`config.mk`:
```
export PLATFORM = asap7
export DESIGN_NAME = cci_test_csr_mgr
export DESIGN_NICKNAME = d
export VERILOG_FILES = /design/src/rtl/cci_test_csr_pkg.sv /design/src/rtl/cci_test_csr_rd_fifo.sv /design/src/rtl/cci_test_csr_mgr.sv
export SDC_FILE = /design/constraint.sdc
export NUM_CORES = 1
export LEC_CHECK = 0
export BUFFER_PORTS_ARGS = -buffer_cell BUFx4_ASAP7_75t_R
export CELL_PAD_IN_SITES_DETAIL_PLACEMENT = 1
export CELL_PAD_IN_SITES_GLOBAL_PLACEMENT = 2
export CORE_ASPECT_RATIO = 1.75
export CORE_UTILIZATION = 33
export CORNER = BC
export DETAILED_ROUTE_END_ITERATION = 8
export PLACE_DENSITY_LB_ADDON = 0.1
export SKIP_CTS_REPAIR_TIMING = 1
export SLEW_MARGIN = 20
export SYNTH_ARGS = -nofsm -noshare
export SYNTH_HDL_FRONTEND = slang
export SYNTH_HIERARCHICAL = 1
export SYNTH_MINIMUM_KEEP_SIZE = 0
export SYNTH_SLANG_ARGS = --single-unit
```
`constraint.sdc`:
```
# times in ps, capacitances in fF
create_clock -name clk -period 370 [get_ports clk]
set_input_delay 18.5 -clock clk [delete_from_list [all_inputs] [get_ports clk]]
set_output_delay 18.5 -clock clk [all_outputs]
set_load 2 [all_outputs]
```
`src/rtl/cci_test_csr_pkg.sv`:
```
// Shared types and address constants for the test CSR manager and its read FIFO.
package cci_test_csr_pkg;

    localparam int NUM_TEST_CSRS    = 8;
    localparam int NUM_COUNTER_BITS = 40;
    localparam int CSR_IDX_BITS     = 4;
    localparam int TID_BITS         = 9;

    localparam logic [CSR_IDX_BITS-1:0] CSR_IDX_CYCLES = 4'd8;
    localparam logic [CSR_IDX_BITS-1:0] CSR_IDX_CTRL   = 4'd9;
    localparam logic [CSR_IDX_BITS-1:0] CSR_IDX_LIMIT  = 4'd10;

    typedef logic [NUM_COUNTER_BITS-1:0] t_cci_test_counter;

    typedef enum logic [1:0] {
        STATE_IDLE,
        STATE_RUN,
        STATE_DONE
    } t_test_state;

    typedef struct packed {
        logic [CSR_IDX_BITS-1:0] idx;
        logic [TID_BITS-1:0]     tid;
    } t_rd_req;

endpackage

```
`src/rtl/cci_test_csr_rd_fifo.sv`:
```
// Show-ahead FIFO: head is valid whenever empty is low. A push while full is dropped,
// even if a pop happens in the same cycle.
module cci_test_csr_rd_fifo #(
    parameter int  DEPTH = 4,
    parameter type T     = logic
) (
    input  logic clk,
    input  logic reset_n,
    input  logic push,
    input  T     push_data,
    input  logic pop,
    output T     head,
    output logic full,
    output logic empty
);

    localparam int PTR_W = $clog2(DEPTH);
    localparam logic [PTR_W:0] FULL_COUNT = DEPTH[PTR_W:0];

    T                 mem [DEPTH];
    logic [PTR_W-1:0] wr_ptr;
    logic [PTR_W-1:0] rd_ptr;
    logic [PTR_W:0]   count;
    logic             do_push;
    logic             do_pop;

    assign full    = (count == FULL_COUNT);
    assign empty   = (count == '0);
    assign do_push = push && !full;
    assign do_pop  = pop && !empty;
    assign head    = mem[rd_ptr];

    always_ff @(posedge clk or negedge reset_n) begin
        if (!reset_n) begin
            wr_ptr <= '0;
            rd_ptr <= '0;
            count  <= '0;
            for (int i = 0; i < DEPTH; i++) begin
                mem[i] <= '0;
            end
        end else begin
            if (do_push) begin
                mem[wr_ptr] <= push_data;
                wr_ptr      <= wr_ptr + 1'b1;
            end
            if (do_pop) begin
                rd_ptr <= rd_ptr + 1'b1;
            end
            case ({do_push, do_pop})
                2'b10:   count <= count + 1'b1;
                2'b01:   count <= count - 1'b1;
                default: count <= count;
            endcase
        end
    end

endmodule

```
`src/rtl/cci_test_csr_mgr.sv`:
```
// Test CSR manager: decodes MMIO writes into test CSR pulses and run control,
// and answers MMIO reads through a request FIFO and a single response register.
module cci_test_csr_mgr
    import cci_test_csr_pkg::*;
#(
    parameter int RD_FIFO_DEPTH = 4
) (
    input  logic                          clk,
    input  logic                          reset_n,
    input  logic                          mmio_wr_valid,
    input  logic [3:0]                    mmio_wr_idx,
    input  logic [63:0]                   mmio_wr_data,
    input  logic                          mmio_rd_valid,
    input  logic [3:0]                    mmio_rd_idx,
    input  logic [8:0]                    mmio_rd_tid,
    output logic                          rsp_valid,
    input  logic                          rsp_ready,
    output logic [8:0]                    rsp_tid,
    output logic [63:0]                   rsp_data,
    output logic                          rd_fifo_full,
    output logic                          rd_overflow,
    input  logic [NUM_TEST_CSRS*64-1:0]   test_rd_csrs,
    output logic [NUM_TEST_CSRS-1:0]      test_wr_en,
    output logic [63:0]                   test_wr_data,
    output logic                          test_running,
    output logic                          test_done,
    output logic [NUM_COUNTER_BITS-1:0]   cycle_count
);

    localparam int SLOT_W = $clog2(NUM_TEST_CSRS);

    t_test_state       state;
    t_test_state       state_next;
    t_cci_test_counter counter;
    t_cci_test_counter counter_next;
    t_cci_test_counter limit;
    logic              ctrl_wr;
    logic              start;
    logic              stop;
    logic              test_wr_hit;
    t_rd_req           rd_req;
    t_rd_req           rd_head;
    logic              rd_empty;
    logic              rsp_load;
    logic [63:0]       rd_data;
    logic [63:0]       csr_slot [NUM_TEST_CSRS];

    for (genvar i = 0; i < NUM_TEST_CSRS; i++) begin : g_slot
        assign csr_slot[i] = test_rd_csrs[64*i +: 64];
    end

    // Stop takes priority over start when both bits are set in one write.
    assign ctrl_wr      = mmio_wr_valid && (mmio_wr_idx == CSR_IDX_CTRL);
    assign start        = ctrl_wr && mmio_wr_data[0] && !mmio_wr_data[1];
    assign stop         = ctrl_wr && mmio_wr_data[1];
    assign test_wr_hit  = mmio_wr_valid && (mmio_wr_idx < 4'(NUM_TEST_CSRS));
    assign test_running = (state == STATE_RUN);
    assign cycle_count  = counter;

    always_ff @(posedge clk or negedge reset_n) begin
        if (!reset_n) begin
            state     <= STATE_IDLE;
            counter   <= '0;
            test_done <= 1'b0;
        end else begin
            state     <= state_next;
            counter   <= counter_next;
            test_done <= (state == STATE_RUN) && (state_next == STATE_DONE);
        end
    end

    // A limit already passed (lowered mid-run) ends the run without counting further.
    always_comb begin
        state_next   = state;
        counter_next = counter;
        if (state == STATE_RUN) begin
            if ((limit != '0) && (counter >= limit)) begin
                state_next = STATE_DONE;
            end else begin
                if (counter != '1) begin
                    counter_next = counter + 1'b1;
                end
                if ((limit != '0) && (counter_next == limit)) begin
                    state_next = STATE_DONE;
                end
            end
            if (stop) begin
                state_next   = STATE_DONE;
                counter_next = counter;
            end
        end
        if (start) begin
            state_next   = STATE_RUN;
            counter_next = '0;
        end
    end

    always_ff @(posedge clk or negedge reset_n) begin
        if (!reset_n) begin
            limit        <= '0;
            test_wr_en   <= '0;
            test_wr_data <= '0;
        end else begin
            test_wr_en <= '0;
            if (test_wr_hit) begin
                test_wr_en[mmio_wr_idx[SLOT_W-1:0]] <= 1'b1;
                test_wr_data                        <= mmio_wr_data;
            end
            if (mmio_wr_valid && (mmio_wr_idx == CSR_IDX_LIMIT)) begin
                limit <= mmio_wr_data[NUM_COUNTER_BITS-1:0];
            end
        end
    end

    assign rd_req.idx = mmio_rd_idx;
    assign rd_req.tid = mmio_rd_tid;

    cci_test_csr_rd_fifo #(
        .DEPTH (RD_FIFO_DEPTH),
        .T     (t_rd_req)
    ) u_rd_fifo (
        .clk       (clk),
        .reset_n   (reset_n),
        .push      (mmio_rd_valid),
        .push_data (rd_req),
        .pop       (rsp_load),
        .head      (rd_head),
        .full      (rd_fifo_full),
        .empty     (rd_empty)
    );

    // Read data is taken from the live CSR values at the moment the response register loads.
    always_comb begin
        rd_data = '0;
        case (rd_head.idx)
            CSR_IDX_CYCLES: rd_data = 64'(counter);
            CSR_IDX_CTRL:   rd_data = {62'b0, state == STATE_DONE, state == STATE_RUN};
            CSR_IDX_LIMIT:  rd_data = 64'(limit);
            default: begin
                if (rd_head.idx < 4'(NUM_TEST_CSRS)) begin
                    rd_data = csr_slot[rd_head.idx[SLOT_W-1:0]];
                end
            end
        endcase
    end

    assign rsp_load = !rd_empty && (!rsp_valid || rsp_ready);

    always_ff @(posedge clk or negedge reset_n) begin
        if (!reset_n) begin
            rsp_valid   <= 1'b0;
            rsp_tid     <= '0;
            rsp_data    <= '0;
            rd_overflow <= 1'b0;
        end else begin
            if (rsp_load) begin
                rsp_valid <= 1'b1;
                rsp_tid   <= rd_head.tid;
                rsp_data  <= rd_data;
            end else if (rsp_ready) begin
                rsp_valid <= 1'b0;
            end
            if (mmio_rd_valid && rd_fifo_full) begin
                rd_overflow <= 1'b1;
            end
        end
    end

endmodule

```
==> results of run 1 <==
-- per-stage QoR --
| step | hold slack (ps) | setup WS, ps | total power, W | std cells | area [sq um] |
|---|---|---|---|---|---|
| 2_1_floorplan | 1.60 | 23.2 | 0.00795 | 2869 | 335 |
| 3_3_place_gp | 24.3 | 17.2 | 0.00947 | 3873 | 421 |
| 3_5_place_dp | 23.9 | 18.6 | 0.00953 | 3873 | 421 |
| 4_1_cts | -53.2 | 13.0 | 0.0105 | 3903 | 428 |
| 5_1_grt | 0.246 | 0.466 | 0.0112 | 4280 | 455 |
| 6_report | 0.556 | 6.00 | 0.0108 | 4280 | 455 |
-- synth_stat cells (20+ instances only) --
master,instances
OA222x2,40
OA211x2,91
OAI21x1,67
OR2x2,65
OA21x2,108
NAND2x1,141
AND2x2,280
BUFx2,205
DFFASRHQNx1,289
OR4x1,50
AOI211x1,54
AND3x1,122
INVx1,250
OR3x1,30
AO21x1,507
AOI21x1,20
AND4x1,25
XNOR2x2,49
NOR2x1,59
-- final timing paths --
path                                startpoint               end  slack, ps  cells after the start
max                        u_rd_fifo/rd_ptr[0]      rsp_data[20]          6                     11
min                          test_rd_csrs[319]      rsp_data[63]        0.6                      5
max reg2reg                u_rd_fifo/rd_ptr[0]      rsp_data[20]          6                     11
min reg2reg                       rsp_data[47]      rsp_data[47]         38                      1
max in group asynchronous              reset_n  test_wr_data[63]        241                      7
min in group asynchronous              reset_n   cycle_count[22]          6                      5
-- flip-flops by register name, indices dropped and copies added (netlist names) --
register          count
cycle_count          40
rsp_data             64
rsp_tid               9
limit                40
rsp_valid             1
u_rd_fifo/mem        52
u_rd_fifo/rd_ptr      2
test_wr_data         64
rd_overflow           1
u_rd_fifo/count       3
test_wr_en            8
u_rd_fifo/wr_ptr      2
state                 2
test_done             1
-- worst max-delay path: cells and delay by family (launching register included) --
family | cells | cell delay [ps]
simple gates | 2 | 14
flops | 1 | 48
buf+inv | 2 | 42
compound gates | 7 | 164
-- cells in the final DEF (no fill, tap or decap), types with 114 or more instances in the layout --
master and n:
AO21x1 504, BUFx4 786, NAND2x1 140, AND2x2 280, AND3x1 122, INVx1 246, BUFx2 375, BUFx3 114
DFFASRHQNx1 289, TIEHIx1 289
-- power by group --
part           total [W]  switching [W]  internal [W]  leakage (nW)
Clock           0.000933       0.000474      0.000459          6.53
Sequential       0.00182       0.000263       0.00156          33.2
Combinational    0.00802        0.00388       0.00414           223
Total             0.0108        0.00462       0.00615           263
-- per-layer routing --
metal,GRT usage,routed length [microns]
M5,0.0665,1050
M4,0.0609,1460
M7,0,0
M3,0.308,7200
M2,0.261,4370
M6,0,0
-- final cells by class --
class	instances	area, sq um
clock inverters	9	1.17
inverters	251	11.1
fillers	6756	513
repair buffers	1303	122
clock buffers	21	5.77
well taps	304	8.86
flip-flops and latches	289	110
tie cells	289	12.6
multi-input cells	1814	184
-- cell families (layout without fill, tap and decap cells) --
logic type,Yosys count,in the layout,share of synthesized area
other cells,2,289,0.000271
compound gates,934,934,0.308
xor+xnor,65,65,0.0323
flops,289,289,0.339
fa+ha+maj,5,5,0.00203
buf+inv,477,1584,0.0893
simple gates,810,810,0.228
==> flow_summary.ini, run 1 <==
[place]
dp_hpwl_microns = 11200
finalWeightedCongestion = 0.640
io_buffers = 787

[cts]
cts.clk_slew.worst_paths_ps = 18
cts_tree = built
cts_root_buffer = BUFx8
clock_latency_ps = 71
ctsHtreeMaxLevel = 1
cts_sinks = 289
cts_buffers = 17
clk_path_buf_depth = 3

[floorplanning]
die_w_microns = 25.6
start_util = 0.333
dieArea_sq_mm = 0.00111
ios = 788
rows = 152
dieHeight_microns = 43.4
core-area_sq_um = 968

[yosys]
yosys.area.top_type = DFFASRHQNx1
synth_ff_type = DFFASRHQNx1
syn_area_per_cell_sq_um = 0.125
ys_ff_latch = 289
yosysWarnings = 33
synth_area_leaders = DFFASRHQNx1, AO21x1, AND2x2
seq_area_frac_synth = 0.339
synth_cells = 2582
async_flop_share = 1.00
synth_area_sq_um = 323
synth_top_area_share = 0.339
ys_types = 48

[sta]
fin_crit_sh = 0.984
finalMaxSlewViolations = 0
skew_ps = 7.93
hold_viol = 0
relSlewSlack = 0.136
tightest_slew_ps = 276
fmax_mhz = 2750
fin_setup_tns_ps = 0
rsz0062_at_grt = false
finalSetupViolCount = 0
period_minus_slack_ps = 364

[status]
outcome = finished clean

[worst_setup_path]
slowest_stage = DFFASRHQNx1
startpoint_type = flip-flop
critPathCaptureType = flip-flop
crit_chain = BUFx3, NAND2x1, OA211x2, AO21x2, BUFx6f, AO21x1, AO21x1, OAI21x1, OA222x2, NAND2x1, OA21x2
path_max_fanout = 62
setup.worst_path.class = reg -> reg
cp.arrival_ps = 427
cp.required_ps = 433
max_stage_delay_ps = 48

[global_routing]
grt_max_degree = 99
grt_pass1_wl_microns = 19000
gr-usage-all-layers = 0.143
overflow = 0
grt_pass1_vias = 28300

[detailed_routing]
firstDrtPassIters = 4
via_per_inst = 7.32
drt_wl_total_microns = 14100
vias = 31300
ant_nets = 0
drt-initial-drc-count = 567
wl_per_cell_microns = 3.29
drc = 0

[cells_and_area]
drive_gt1_frac = 0.509
final_nets = 4563
syn2layout_area_growth_pct = 41.1
utilization = 0.470
num_antenna_cells = 0

[run]
cap_viol_max_count = 0

[min_path]
min_path_type = in -> reg

[power_and_ir_drop]
ir_drop_uv = 10500
p_leak_nw = 263
power_density_mw_per_mm2 = 23700
Power figures use the tool's default switching activity.
==> inputs of run 2 (changes only) <==
- PLACE_DENSITY_LB_ADDON: 0.1 -> 0.05
==> run 2 against run 1 <==
The flow now finishes with violations (negative hold slack); hold slack got worse by 1.1 ps; combinational power about the same; critical path type unchanged; setup slack got worse by 1.7 ps; first-iteration DRC count shrank 3.0%.
==> flow_summary.ini, run 2 (same netlist as run 1, synthesis figures left out) <==
[cells_and_area]
syn2layout_area_growth_pct = 40.4
mostFrequentLayoutCell = BUFx4
final_cells = 4246
num_antenna_cells = 0
mostFrequentLayoutCells = BUFx4, AO21x1, BUFx2
top_regs = rsp_data x64, test_wr_data x64, u_rd_fifo/mem x52
fill_cells = 6752
drive_gt1_frac = 0.505
final_nets = 4529

[detailed_routing]
ant_nets = 0
vias = 31100
firstDrtPassIters = 4
wl_per_cell_microns = 3.32
drc = 0
wl_m2_microns = 4420
drt_wl_total_microns = 14100
wl_m3_microns = 7390
drt-initial-drc-count = 550
via_per_inst = 7.32
wl_m4_microns = 1400

[global_routing]
grt_max_degree = 109
grt_pass1_vias = 28100
overflow = 0
gr-usage-all-layers = 0.143
grt_pass1_wl_microns = 19000

[floorplanning]
start_util = 0.333
die_w_microns = 25.6
ios = 788
core-area_sq_um = 968
dieHeight_microns = 43.4
rows = 152
dieArea_sq_mm = 0.00111

[cts]
cts_sinks = 289
cts_buffers = 17
clock_latency_ps = 71
cts_tree = built
cts.clk_slew.worst_paths_ps = 17
cts_root_buffer = BUFx8
ctsHtreeMaxLevel = 1
clk_path_buf_depth = 3

[worst_setup_path]
path_max_fanout = 6
cp.required_ps = 434
startpoint_type = flip-flop
cp.arrival_ps = 430
setup.worst_path.class = reg -> reg
critPathCaptureType = flip-flop

[place]
io_buffers = 787
dp_cells = 3863
dp_hpwl_microns = 11200
pre_cts_ws_ps = 9.24
finalWeightedCongestion = 0.632

[power_and_ir_drop]
ir_drop_uv = 10000
finalPower_w = 0.0108
power_density_mw_per_mm2 = 23800
p_leak_nw = 262

[sta]
fin_crit_sh = 0.988
finalMaxSlewViolations = 0
fmax_mhz = 2730
fin_ws_ps = 4.28
finalSetupViolCount = 0
period_minus_slack_ps = 366
relSlewSlack = 0.397
skew_ps = 8.92
fin_setup_tns_ps = 0
holdWs_ps = -0.549
rsz0062_at_grt = false
hold_viol = 1
tightest_slew_ps = 193

[min_path]
min_path_type = in -> reg

[status]
failed_checks = negative hold slack
outcome = complete, but fails checks

[run]
cap_viol_max_count = 0
==> run 2: changes by cell type in the layout (fill, tap and decap cells not counted), moves of 2 or more <==
cell,change
BUFx2,-24
BUFx3,-14
BUFx6f,+2
BUFx8,+2
INVx4,-2
==> run 2: cell type report <==
class                      count  area, sq um  area share
tap                          304         8.86      0.0196
tie                          289         12.6      0.0279
clock buffer                  24         6.36      0.0140
clock inverter                 6        0.583     0.00129
inverter                     251         11.1      0.0245
timing repair buffer        1269          120       0.264
multi-input combinational   1814          184       0.407
sequential                   289          110       0.242
==> run 2: per-stage QoR <==
| stage | hold slack, ps | instance area [sq um] | utilization |
|---|---|---|---|
| 6_report | -0.549 | 453 | 0.468 |
| 5_1_grt | -0.207 | 453 | 0.468 |
| 4_1_cts | -44.0 | 427 | 0.441 |
| 3_5_place_dp | 31.9 | 420 | 0.434 |
| 3_3_place_gp | 31.8 | 420 | 0.434 |
| 2_1_floorplan | 1.60 | 335 | - |
==> run 2: layer usage <==
| metal | global-route usage | part of all wire |
|---|---|---|
| M2 | 0.264 | 0.31 |
| M3 | 0.315 | 0.52 |
| M4 | 0.0575 | 0.099 |
| M5 | 0.0590 | 0.064 |
| M6 | 0 | 0 |
| M7 | 0 | 0 |
==> run 2: worst paths after layout <==
kind                                     end         startpoint  slack [ps]  cells after the start
min in group asynchronous       rsp_data[44]            reset_n          14                      5
min                             rsp_data[63]  test_rd_csrs[319]        -0.5                      5
max in group asynchronous  u_rd_fifo/mem[37]            reset_n         290                      5
max reg2reg                         state[0]     cycle_count[0]           4                     10
min reg2reg                     rsp_data[51]       rsp_data[51]          38                      1
max                                 state[0]     cycle_count[0]           4                     10
==> run 2: worst max-delay path, cell delays in order (launching register included) <==
cell and delay (ps):
DFFASRHQNx1 45, OR5x1 48, BUFx3 25, OR5x1 41
OR4x1 30, AO21x1 22, XOR2x2 20, OR5x1 31
OR4x1 34, OR5x1 32, OA211x2 28
==> run 2: power breakdown <==
group	total, W	internal [W]	leakage, nW	switching (W)
Combinational	0.00801	0.00411	222	0.00390
Sequential	0.00182	0.00156	33.2	0.000265
Clock	0.000941	0.000492	6.70	0.000449
Total	0.0108	0.00616	262	0.00462
==> inputs of run 3 (changes only) <==
- SYNTH_HIERARCHICAL: 1 -> not set
- SYNTH_MINIMUM_KEEP_SIZE: 0 -> not set
==> run 3 against run 2 <==
The flow still finishes with violations (negative hold slack); clock power fell by 7.2%; sequential power increased by 4%; design area up 0.27%; register-to-register slack about the same; synthesized cell count increased by 2.5%; combinational power is 0.5% higher; cell count up 1.4%; first-iteration DRC count grew 7.5%; count of clock-buffer cells in the layout decreased by 2; critical path depth is the same; critical path type unchanged.
==> flow_summary.ini, run 3 <==
[status]
outcome = complete, but fails checks
failed_checks = negative hold slack

[detailed_routing]
via_per_inst = 7.21
drc = 0
vias = 31000
wl_per_cell_microns = 3.22
firstDrtPassIters = 4
drt_wl_total_microns = 13900
drt-initial-drc-count = 591
ant_nets = 0

[cts]
clk_path_buf_depth = 3
cts_root_buffer = BUFx8
cts.clk_slew.worst_paths_ps = 14
ctsHtreeMaxLevel = 1
cts_sinks = 289
clock_latency_ps = 74
cts_buffers = 16
cts_tree = built

[yosys]
yosysWarnings = 1
synth_cells = 2647
ys_types = 40
synth_ff_type = DFFASRHQNx1
synth_area_leaders = DFFASRHQNx1, AND2x2, AO21x1
synth_commonest_cells = AND2x2, AO21x1, DFFASRHQNx1
syn_area_per_cell_sq_um = 0.122
synth_top_area_share = 0.338
synth.most_common_cell = AND2x2
async_flop_share = 1.00
seq_area_frac_synth = 0.338
ys_ff_latch = 289
yosys.area.top_type = DFFASRHQNx1
synth_area_sq_um = 324

[cells_and_area]
top_regs = rsp_data x64, test_wr_data x64, u_rd_fifo.mem x52
postLayoutCellArea_sq_um = 454
final_nets = 4590
mostFrequentLayoutCells = BUFx4, AND2x2, BUFx2
sequential_cell_area_sq_um = 110
num_antenna_cells = 0
final_cells = 4307
fill_cells = 6797
utilization = 0.466
syn2layout_area_growth_pct = 40.4
mostFrequentLayoutCell = BUFx4
multi_input_area_sq_um = 185
drive_gt1_frac = 0.535

[worst_setup_path]
critPathCaptureType = flip-flop
max_stage_delay_ps = 49
setup.worst_path.class = reg -> reg
slowest_stage = OR5x2
path_max_fanout = 6
cp.arrival_ps = 418
crit_chain = OR5x2, OR5x1, OR3x2, OR4x1, OA21x2, XNOR2x2, AND5x1, AND4x1, AO21x1, AND4x2
cp.required_ps = 422
startpoint_type = flip-flop

[place]
place_area_sq_um = 422
finalWeightedCongestion = 0.667
dp_cells = 3926
pre_cts_ws_ps = 5.99
dp_hpwl_microns = 11100
io_buffers = 787

[min_path]
min_path_type = in -> async

[floorplanning]
start_util = 0.332
dieHeight_microns = 43.4
die_w_microns = 25.7
rows = 153
dieArea_sq_mm = 0.00112
ios = 788
core-area_sq_um = 975

[sta]
finalMaxSlewViolations = 0
holdWs_ps = -0.266
finalSetupViolCount = 0
hold_viol = 1
fmax_mhz = 2730
rsz0062_at_grt = false
fin_crit_sh = 0.988
period_minus_slack_ps = 366
skew_ps = 10.4
relSlewSlack = 0.454
tightest_slew_ps = 175
fin_ws_ps = 4.27

[power_and_ir_drop]
ir_drop_uv = 7730
power_density_mw_per_mm2 = 23800
p_leak_nw = 273

[global_routing]
gr-usage-all-layers = 0.139
overflow = 0
grt_pass1_vias = 28100
grt_pass1_wl_microns = 18800
grt_max_degree = 74

[run]
cap_viol_max_count = 0
==> run 3: changes by cell type in the layout (fill, tap and decap cells not counted), sizes merged, moves of 33 or more <==
cell    delta
OAI22     +34
OA222     -40
OR3      +193
NAND2     -93
OR4       -33
NOR2     +118
OA211    +114
OR2       -40
AO21     -168
AOI211    -50
AND2     +126
AND3     -103
==> run 3: worst max-delay path: cells and delay by family (launching register included) <==
kind | cells | cell delay [ps]
and+or+nand+nor | 7 | 239
AOI/OAI and AO/OA | 2 | 38
DFF | 1 | 44
xor gates and xnor gates | 1 | 21
==> run 3: power by group <==
part           internal (W)  total, W  switching, W  leakage [nW]
combinational       0.00434   0.00805       0.00371           234
sequential          0.00161   0.00190      0.000287          33.1
clock              0.000425  0.000873      0.000448          5.92
==> run 3: logic make-up (layout without fill, tap and decap cells) <==
| group | Yosys count | in the layout | synth area share |
|---|---|---|---|
| xor gates and xnor gates | 70 | 70 | 0.0347 |
| DFF | 289 | 289 | 0.338 |
| AOI/OAI and AO/OA | 800 | 800 | 0.262 |
| other | 1 | 289 | 0.000135 |
| adders and majority gates | 6 | 6 | 0.00243 |
| buffers and inverters | 500 | 1566 | 0.0914 |
| and+or+nand+nor | 981 | 981 | 0.271 |
==> run 3: cell type report <==
cell class / count / share of cell area
Inverter: 247 / 0.0238
Tie cell: 289 / 0.0278
Multi-Input combinational cell: 1857 / 0.407
Clock buffer: 22 / 0.0120
Timing Repair Buffer: 1292 / 0.266
Tap cell: 306 / 0.0196
Sequential cell: 289 / 0.241
Clock inverter: 5 / 0.00282
==> run 3: final timing paths <==
kind,from,end,slack [ps],depth (start not counted)
worst max-delay path,cycle_count[10],test_done,4,10
worst min-delay path,reset_n,test_wr_en[5],-0.3,5
worst max register to register,cycle_count[10],test_done,4,10
worst min register to register,rsp_data[0],rsp_data[0],40,1
max in group asynchronous,reset_n,test_wr_data[52],312,5
min in group clk,mmio_rd_tid[5],u_rd_fifo.mem[44],2,5
==> run 3: layer usage <==
layer  global-route usage  wire length (microns)
M7                      0                      0
M6                      0                      0
M5                 0.0619                    971
M4                 0.0662                   1540
M3                  0.279                   6630
M2                  0.279                   4740
==> run 3: through the flow <==
step           power [W]  setup TNS (ps)
2_1_floorplan    0.00815               0
3_3_place_gp     0.00975               0
3_5_place_dp     0.00981               0
4_1_cts           0.0107           -5.83
5_1_grt           0.0112               0
6_report          0.0108               0
